$ cat config.mk
export PLATFORM = asap7
export DESIGN_NAME = dm_arbiter
export DESIGN_NICKNAME = d
export VERILOG_FILES = /design/src/rtl/dm_arbiter.sv
export SDC_FILE = /design/constraint.sdc
export NUM_CORES = 1
export LEC_CHECK = 0
export BUFFER_PORTS_ARGS = -buffer_cell BUFx3_ASAP7_75t_R
export CAP_MARGIN = 20
export CORE_MARGIN = 1
export CORE_UTILIZATION = 50
export CORNER = TC
export CTS_BUF_LIST = BUFx16f_ASAP7_75t_R
export DETAILED_ROUTE_END_ITERATION = 12
export PLACE_DENSITY = 0.86
export SLEW_MARGIN = 25
export SYNTH_ARGS = -nofsm -noshare
export SYNTH_HDL_FRONTEND = slang
export SYNTH_SLANG_ARGS = --single-unit
$ cat constraint.sdc
# times in ps, capacitances in fF
create_clock -name Clk -period 560 [get_ports Clk]
set_input_delay 0 -clock Clk [delete_from_list [all_inputs] [get_ports Clk]]
set_output_delay 0 -clock Clk [all_outputs]
set_load 2 [all_outputs]
$ cat src/rtl/dm_arbiter.sv
// dm_arbiter: single-port data-memory arbiter between the M-stage CPU port
// and a burst DMA/loader port; CPU has priority with a bounded starvation window.
module dm_arbiter #(
  parameter int STARVE_LIMIT = 4
) (
  input  logic        Clk,
  input  logic        Reset,
  input  logic        cpu_req,
  input  logic [3:0]  cpu_we,
  input  logic [31:0] cpu_addr,
  input  logic [31:0] cpu_wdata,
  output logic        cpu_stall,
  output logic [31:0] cpu_rdata,
  input  logic        dma_req,
  input  logic        dma_wr,
  input  logic [31:0] dma_base,
  input  logic [7:0]  dma_len,
  input  logic [31:0] dma_wdata,
  output logic        dma_wready,
  output logic [31:0] dma_rdata,
  output logic        dma_rvalid,
  output logic        dma_busy,
  output logic        dma_done,
  output logic [31:0] dm_addr,
  output logic [3:0]  dm_we,
  output logic [31:0] dm_wdata,
  input  logic [31:0] dm_rdata
);

  typedef enum logic {IDLE, ACTIVE} state_t;

  localparam logic [3:0] LIMIT = STARVE_LIMIT[3:0];

  state_t      state_q, state_d;
  logic [31:0] addr_q, addr_d;
  logic [7:0]  left_q, left_d;
  logic        wr_q, wr_d;
  logic [3:0]  starve_q, starve_d;
  logic [31:0] rdata_q, rdata_d;
  logic        rvalid_q, rvalid_d;
  logic        done_q, done_d;
  logic        grant_dma;

  // Register all arbiter state; synchronous reset aborts any burst.
  always_ff @(posedge Clk) begin
    if (Reset) begin
      state_q  <= IDLE;
      addr_q   <= '0;
      left_q   <= '0;
      wr_q     <= 1'b0;
      starve_q <= '0;
      rdata_q  <= '0;
      rvalid_q <= 1'b0;
      done_q   <= 1'b0;
    end else begin
      state_q  <= state_d;
      addr_q   <= addr_d;
      left_q   <= left_d;
      wr_q     <= wr_d;
      starve_q <= starve_d;
      rdata_q  <= rdata_d;
      rvalid_q <= rvalid_d;
      done_q   <= done_d;
    end
  end

  // Slot decision, DM mux, handshakes and next-state for the burst engine.
  always_comb begin
    state_d  = state_q;
    addr_d   = addr_q;
    left_d   = left_q;
    wr_d     = wr_q;
    starve_d = starve_q;
    rdata_d  = rdata_q;
    rvalid_d = 1'b0;
    done_d   = 1'b0;

    grant_dma = (state_q == ACTIVE) &&
                (!cpu_req || starve_q == LIMIT);

    if (grant_dma) begin
      dm_addr  = addr_q;
      dm_we    = wr_q ? 4'hF : 4'h0;
      dm_wdata = dma_wdata;
    end else begin
      dm_addr  = cpu_addr;
      dm_we    = cpu_req ? cpu_we : 4'h0;
      dm_wdata = cpu_wdata;
    end
    if (Reset) dm_we = 4'h0;

    cpu_stall  = cpu_req & grant_dma;
    dma_wready = grant_dma & wr_q;

    unique case (state_q)
      IDLE: begin
        if (dma_req && dma_len != 8'd0) begin
          state_d  = ACTIVE;
          addr_d   = dma_base & ~32'h3;
          left_d   = dma_len;
          wr_d     = dma_wr;
          starve_d = 4'd0;
        end
      end
      ACTIVE: begin
        if (grant_dma) begin
          addr_d   = addr_q + 32'd4;
          left_d   = left_q - 8'd1;
          starve_d = 4'd0;
          if (!wr_q) begin
            rdata_d  = dm_rdata;
            rvalid_d = 1'b1;
          end
          if (left_q == 8'd1) begin
            state_d = IDLE;
            done_d  = 1'b1;
          end
        end else if (cpu_req) begin
          starve_d = starve_q + 4'd1;
        end
      end
      default: state_d = IDLE;
    endcase
  end

  assign cpu_rdata  = dm_rdata;
  assign dma_rdata  = rdata_q;
  assign dma_rvalid = rvalid_q;
  assign dma_done   = done_q;
  assign dma_busy   = (state_q == ACTIVE);

endmodule
# Word-level counts from Yosys, hierarchy flattened
# Index checks and enable logic that the tools add are counted.
# word_totals
reg_bits,80
latch_bits,0
mem_bits_rw,0
romBits,0
inputBits,177
out_inout_bits,137
elab_cells,53
memories,0
# op_classes
addsub,3
n_mul,0
div,0
magnitude_cmp,0
n_eq_ne,5
shift,0
mux,22
n_bitwise,5
reduce_logical,10
# op_table
operator,count
$mux W32,4
$pmux W32 S2,1
$add A32 B3 Y32 const B,1
$mux W4,7
$mux W8,2
$pmux W8 S2,1
$eq A8 B1 Y1 const B,1
$pmux W4 S2,1
$reduce_bool A8 Y1,1
$sub A8 B1 Y8 const B,1
$reduce_and A2 Y1,3
$mux W1,5
$add A4 B1 Y4 const B,1
$eq A4 B3 Y1 const B,1
$ne A3 B2 Y1 const B,1
$not A1 Y1,3
$reduce_and A3 Y1,1
$reduce_or A3 Y1,1
$and A1 B1 Y1,2
$logic_and A1 B1 Y1,2
$ne A2 B1 Y1 const B,1
$ne A2 B2 Y1 const B,1
$pmux W1 S2,1
$logic_not A1 Y1,1
$logic_or A1 B1 Y1,1

# Depth between registers and ports, before layout
# Gate-level depths: netlist (run 1).
# logic_depth
ltp_word,5
ltp_mapped,8
depth_no_buf,5

# Worst setup path after synthesis (run 1)
# OpenSTA, ideal clock, no wires.
# synth_path
path_type,register -> register
from,register addr_q[6]
to,register addr_q[22]
setup_time_ps,21.5
t_arrival_ps,283.5
t_required_ps,538.5
setup_slack_ps,255.1
stages_incl_launch_ff,7
n_path_buf,1
synth_period_minus_slack_ps,304.9
path_cell_list,DFFHQNx1 > OR5x2 > OR3x1 > BUFx6f > OR5x1 > OA222x2 > AOI21x1
# synth_between
elab_chain_cells,3
# synth_rtl
item,line,rtl
from (decl),35,"logic [31:0] addr_q, addr_d;"
from (signal assigned),57,addr_q <= addr_d;
$add A32 B3 Y32,107,addr_d = addr_q + 32'd4;
$mux W32,106,if (grant_dma) begin
$pmux W32 S2,95,unique case (state_q)
# Every way passes these cells. The select of a mux whose other input is x is not followed.
# A chain may end at the register's enable or synchronous reset.

# Final worst setup path (run 1)
# layout_path
from,register starve_q[0]
to,output port dm_addr[5]
# layout_between
elab_chain_cells,4
# layout_rtl
item,line,rtl
from (decl),38,"logic [3:0] starve_q, starve_d;"
from (signal assigned),60,starve_q <= starve_d;
$eq A4 B3 Y1,79,(!cpu_req || starve_q == LIMIT);
$logic_or A1 B1 Y1,79,
$logic_and A1 B1 Y1,78,grant_dma = (state_q == ACTIVE) &&
$mux W32,81,if (grant_dma) begin
to (decl),24,"output logic [31:0] dm_addr,"
# Every way passes these cells.

==> impl_metrics.py, run 1 <==
metrics = {
    "global_routing": {
        "grt-ovfl-total": 0,
        "track_usage_pct": 13.08,
        "grt_first_pass_wirelength_um": 3586,
        "grt_max_degree": 48,
        "grt_pass1_vias": 7264,
    },
    "synth": {
        "synth-seq-cells": 78,
        "yosysUniqueCellTypes": 37,
        "ys_seq_area_share_pct": 28.97,
        "post-synth-top-count-cell": "AO21x1_ASAP7_75t_R",
        "yosys-top-cells-count": "AO21x1_ASAP7_75t_R (90), BUFx2_ASAP7_75t_R (79), DFFHQNx1_ASAP7_75t_R (78), INVx1_ASAP7_75t_R (70), AND2x2_ASAP7_75t_R (67)",
        "syn_nets": 856,
        "synth_area_um2": 78.50,
        "post-synth-top-area-cell": "DFFHQNx1_ASAP7_75t_R",
        "synth-async-reset-ratio_pct": 0,
        "synth_ff_type": "DFFHQNx1_ASAP7_75t_R",
        "syn_area_per_cell_um2": 0.1156,
        "synth_area_leaders": "DFFHQNx1_ASAP7_75t_R (29%), AO21x1_ASAP7_75t_R (10%), AND2x2_ASAP7_75t_R (7.5%)",
        "synth_warnings": 1,
        "netlist.area_leader.share_pct": 28.97,
        "synthesis.instances": 679,
    },
    "routing": {
        "via_count": 7951,
        "wl_per_cell_um": 2.085,
        "route.detailed.drc": 0,
        "drtPass1Iterations": 4,
        "wl_m4_um": 330,
        "m2_length_um": 761,
        "ant_nets": 0,
        "wl_m3_um": 1107,
        "vias_per_cell": 7.080,
        "detail_route.iter0.violations": 266,
        "wl_um": 2342,
    },
    "worst_setup_path": {
        "reg2reg_depth": 5,
        "worst_stage_delay_on_the_critical_path_ps": 77,
        "critPathCaptureType": "output port",
        "crit_start": "starve_q[0]",
        "reg2reg_from": "dma_busy",
        "crit_top_cell": "BUFx3_ASAP7_75t_R",
        "critPathMaxFanout": 40,
        "r2r_slack_ps": 153,
        "timing.critical_path.arrival_ps": 432,
        "worstPathCellList": "INVx1 > OR4x1 > AOI21x1 > BUFx3 > AND2x2 > AO21x1 > BUFx3",
        "timing_worst_setup_path_type": "flop to output port",
        "worst_setup_path_endpoint": "dm_addr[5]",
        "critPathSlowestCell": "AOI21x1_ASAP7_75t_R",
        "timing.critical_path.from_type": "flop",
        "timing.critical_path.required_ps": 560,
        "critical_path.reg2reg.endpoint": "addr_q[2]",
    },
    "clock_tree": {
        "clk-insertion-delay-late_ps": 48,
        "clk_pin_slew_ps": 11,
        "clock_sink_count": 78,
        "cts.hold.buffers_added": 105,
        "cts_tree": "done",
        "ctsRootBufferMaster": "BUFx16f_ASAP7_75t_R",
        "cts_buffers": 9,
        "clock_tree.buffer_depth": 2,
        "cts.repair_timing.setup_buffer_count": 0,
        "ctsResizeCount": 0,
        "clock_tree.htree_level_count": 3,
    },
    "final_layout": {
        "multi_input_comb_area_um2": 45.81,
        "diodes": 0,
        "post_route_cells_drive_above_1_share_pct": 56.35,
        "areaGrowthSynthToFinish_pct": 44.50,
        "fillCellCount": 741,
        "regArea_um2": 22.76,
        "layout_nets": 1203,
    },
    "sta": {
        "final_report_hold_violation_count": 0,
        "slew_viol_final": 0,
        "clock-skew-final_ps": 3.988,
        "setup_viol": 0,
        "setup_repair_after_global_routing_missed_its_margin": "false",
        "part_of_the_cycle_the_worst_path_needs_pct": 77.23,
        "setup_total_negative_slack_ps": 0,
        "relSlewSlack_pct": 30.57,
        "hold_slack_ps": 1.605,
        "time_the_final_worst_path_needs_with_i_o_delays_and_setup_ps": 432.5,
        "achievable-frequency_ghz": 2.312,
        "tightest_slew_ps": 222.2,
    },
    "floorplanning": {
        "placementRows": 46,
        "fp.dieW_um": 14.53,
        "design.core.area_um2": 154.9,
        "io_pins": 314,
        "fp.dieH_um": 14.53,
        "die_ar_um2": 211.1,
        "start_util_pct": 50.67,
    },
    "placement": {
        "portBuffers": 311,
        "dp.final_hpwl_um": 1630,
        "gpl.final_weighted_congestion": 0.5708,
    },
    "power": {
        "ir_drop_mv": 2.234,
        "cellPowerDensity_mw_per_mm2": 4860,
        "total_power_consumption_of_the_routed_design_w": 0.0005513,
        "leakage_nw": 107.6,
    },
    "run_status": {
        "status": "finished, final reports clean",
    },
    "worst_hold_path": {
        "hold_class": "primary input to flop",
    },
    "run": {
        "max_cap_violations": 0,
    },
}
[worst max-delay path: cells and delay by family (launching register included)]
| kind | cells | cell delay, ps |
|---|---|---|
| buf+inv | 3 | 110 |
| compound gates | 2 | 94 |
| simple gates | 2 | 100 |
| flops | 1 | 63 |
[sequential cells by signal (all words and copies together), names as in the netlist]
| name | cells |
|---|---|
| dma_done | 1 |
| addr_q | 30 |
| wr_q | 1 |
| dma_rvalid | 1 |
| starve_q | 4 |
| dma_rdata | 32 |
| left_q | 8 |
| dma_busy | 1 |
[where the power goes]
group	internal (W)	switching (W)	leakage, nW
combinational	0.0000955	0.0000711	85.0
clock	0.000115	0.0000737	5.14
sequential	0.000182	0.0000138	17.5
total	0.000393	0.000159	108
[cell type report]
cell class,instances,share of cell area [%]
Multi-Input combinational cell,443,40.39
Tap cell,92,2.365
Inverter,70,2.699
Sequential cell,78,20.06
Clock inverter,7,0.4499
Timing Repair Buffer,424,31.49
Clock buffer,9,2.545
[how the worst min path moves through the flow]
| stage | startpoint | end | cells after the start |
|---|---|---|---|
| after detailed placement | dm_rdata[25] | dma_rdata[25] | 2 |
| after CTS | dma_base[12] | addr_q[12] | 3 |
| final | dma_base[12] | addr_q[12] | 3 |
| after floorplan | dm_rdata[0] | dma_rdata[0] | 1 |
| after global routing | dma_base[12] | addr_q[12] | 3 |
| after global placement | dm_rdata[8] | dma_rdata[8] | 2 |
[cell families (layout without fill, tap and decap cells)]
family / Yosys count / count (layout) / share of synthesized area [%]
AOI/OAI and AO/OA: 237 / 237 / 34.10
and+or+nand+nor: 204 / 204 / 23.83
buffers and inverters: 158 / 510 / 12.69
DFF: 78 / 78 / 28.97
xor gates and xnor gates: 2 / 2 / 0.4086
[through the flow]
step	cells	setup slack [ps]	utilization [%]	instance area, um^2
4_1_cts	1122	138.2	73.17	113.4
5_1_grt	1123	110.3	73.22	113.4
3_3_place_gp	999	163.0	65.85	102.0
2_1_floorplan	679	255.1	-	78.50
6_report	1123	127.5	73.22	113.4
3_5_place_dp	1001	160.0	66.04	102.3
[layer usage]
metal,up-vias,share of wire (%),GRT usage (%)
M2,4078,32,27.43
M6,0,0,0
M7,-,0,0
M5,0,6.1,4.659
M1,3036,-,-
M4,181,14,5.390
M3,656,47,26.22
[cell usage in the layout, fill, tap and decap left out, drive strengths merged, types with 12 or more instances in the layout]
| master | n |
|---|---|
| OR3 | 16 |
| BUF | 433 |
| AND2 | 67 |
| OA211 | 14 |
| AO22 | 38 |
| DFFHQN | 78 |
| AND3 | 12 |
| NAND2 | 28 |
| NOR2 | 31 |
| OR2 | 16 |
| INV | 77 |
| AO21 | 90 |
| OA21 | 32 |
| AOI21 | 14 |
| OR4 | 16 |
(Power assumes the default switching activity.)
==> run 2, diff against run 1 <==
- CORE_UTILIZATION: 50 -> 48
- PLACE_DENSITY: 0.86 -> 0.83
- clock period: 560 -> 450 ps (I/O delays scaled with it)
==> run 2 against run 1 <==
Effect of this change:
- die area up 3.6%
- count of clock-buffer cells in the layout up 1
- clock skew up 0.54 ps
- total power up 30%
- hold slack better by 0.46 ps
- critical path depth up 1
- critical endpoint is now dm_we[3]
- highest routed layer unchanged
==> impl_metrics.py, run 2 (synthesis results as in run 1) <==
metrics = {
    "worst_setup_path": {
        "timing.critical_path.required_ps": 450,
        "timing.critical_path.arrival_ps": 397,
        "crit_start": "starve_q[0]",
        "reg2reg_depth": 6,
        "critPathCaptureType": "output port",
        "timing_worst_setup_path_type": "flop to output port",
        "critPathMaxFanout": 36,
        "timing.critical_path.from_type": "flop",
        "reg2reg_from": "addr_q[3]",
    },
    "floorplanning": {
        "design.core.area_um2": 161.7,
        "die_ar_um2": 218.7,
        "placementRows": 47,
        "fp.dieH_um": 14.79,
        "start_util_pct": 48.54,
        "fp.dieW_um": 14.79,
        "io_pins": 314,
    },
    "final_layout": {
        "post_route_cells_drive_above_1_share_pct": 56.66,
        "diodes": 0,
        "most-common-layout-cells": "BUFx3_ASAP7_75t_R (321), BUFx2_ASAP7_75t_R (106), AO21x1_ASAP7_75t_R (89)",
        "areaGrowthSynthToFinish_pct": 45.99,
        "layout_nets": 1208,
        "largest_reg_flops": 32,
        "most_common_library_cell_in_the_layout_ignoring_fill_and_taps": "BUFx3_ASAP7_75t_R",
        "final_core_utilization_pct": 70.86,
    },
    "global_routing": {
        "grt.m2_usage_pct": 27.51,
        "grt_first_pass_wirelength_um": 3599,
        "grt_pass1_vias": 7438,
        "grt.busiest_layer": "M2",
        "grt_max_degree": 40,
        "global_route.usage.m3_pct": 25.63,
        "grt-ovfl-total": 0,
        "track_usage_pct": 12.72,
        "grt_util_m4_pct": 4.633,
    },
    "clock_tree": {
        "cts_tree": "done",
        "cts.repair_timing.setup_buffer_count": 0,
        "ctsRootBufferMaster": "BUFx16f_ASAP7_75t_R",
        "clock_tree.buffer_depth": 2,
        "clock_tree.htree_level_count": 3,
        "ctsResizeCount": 0,
        "clk-insertion-delay-late_ps": 49,
        "clock_sink_count": 78,
        "clk_pin_slew_ps": 12,
        "cts_buffers": 9,
    },
    "sta": {
        "clock-skew-final_ps": 4.527,
        "setup_total_negative_slack_ps": 0,
        "final_report_hold_violation_count": 0,
        "tightest_slew_ps": 182.6,
        "final_critical_path_setup_slack_ps": 52.60,
        "slew_viol_final": 0,
        "setup_repair_after_global_routing_missed_its_margin": "false",
        "setup_viol": 0,
        "achievable-frequency_ghz": 2.516,
        "part_of_the_cycle_the_worst_path_needs_pct": 88.31,
        "time_the_final_worst_path_needs_with_i_o_delays_and_setup_ps": 397.4,
        "relSlewSlack_pct": 42.94,
    },
    "routing": {
        "wl_per_cell_um": 2.122,
        "vias_per_cell": 6.988,
        "detail_route.iter0.violations": 180,
        "wl_um": 2398,
        "route.detailed.drc": 0,
        "drtPass1Iterations": 4,
        "wl_m4_um": 351,
        "via_count": 7897,
        "ant_nets": 0,
        "m2_length_um": 804,
        "wl_m3_um": 1093,
    },
    "worst_hold_path": {
        "worstHoldPathCells": 3,
        "hold_class": "primary input to flop",
        "worst_hold_startpoint": "dma_wr",
    },
    "power": {
        "total_power_consumption_of_the_routed_design_w": 0.0007174,
        "leakage_nw": 109.1,
        "cellPowerDensity_mw_per_mm2": 6260,
        "ir_drop_mv": 3.562,
    },
    "run_status": {
        "status": "finished, final reports clean",
    },
    "placement": {
        "post-place-ws_ps": 100.4,
        "portBuffers": 311,
        "gpl.final_weighted_congestion": 0.5492,
        "dp.final_hpwl_um": 1690,
    },
    "run": {
        "max_cap_violations": 0,
    },
}
run 2: path summary, 6_finish.rpt:
kind	to	slack, ps
worst max-delay path	dm_we[3]	53
worst min-delay path	wr_q	2
worst max register to register	addr_q[22]	73
worst min register to register	dma_rdata[27]	66
run 2: critical path, stage by stage (launching register included):
cell and delay (ps):
DFFHQNx1_ASAP7_75t_R 63, INVx1_ASAP7_75t_R 20, OR4x1_ASAP7_75t_R 62, AOI21x1_ASAP7_75t_R 27
BUFx3_ASAP7_75t_R 56, AOI21x1_ASAP7_75t_R 18, BUFx3_ASAP7_75t_R 44, AND2x2_ASAP7_75t_R 35
BUFx3_ASAP7_75t_R 20
run 2: per-layer routing:
layer,up-vias,share of wire (%)
M5,0,6.2
M3,662,46
M1,3045,-
M2,4036,34
M6,0,0
M7,-,0
M4,154,15
run 2: cell type report:
| cell class | count | area [um^2] |
|---|---|---|
| Timing Repair Buffer | 429 | 36.10 |
| Inverter | 70 | 3.062 |
| Multi-Input combinational cell | 443 | 45.81 |
| Fill cell | 796 | 47.12 |
| Clock buffer | 10 | 3.208 |
| Clock inverter | 6 | 0.9185 |
| Tap cell | 94 | 2.741 |
| Sequential cell | 78 | 22.76 |
run 2: timing repair:
item,CTS,global route
endpoints found under the setup margin,0,0
hold buffers,105,1
endpoints found under the hold margin,60,1
run 2: power breakdown:
part           total (W)  internal (W)  switching, W
logic           0.000208      0.000119     0.0000886
clock network   0.000265      0.000162      0.000103
registers       0.000244      0.000226     0.0000180
run 2: metrics by stage:
step           cells  hold WS [ps]  cell area, um^2
5_1_grt         1130         1.170            114.6
2_1_floorplan    679         7.088            78.50
6_report        1130         2.067            114.6
4_1_cts         1129      0.006023            114.5
3_5_place_dp    1008         23.99            102.7
3_3_place_gp    1008         24.14            102.7
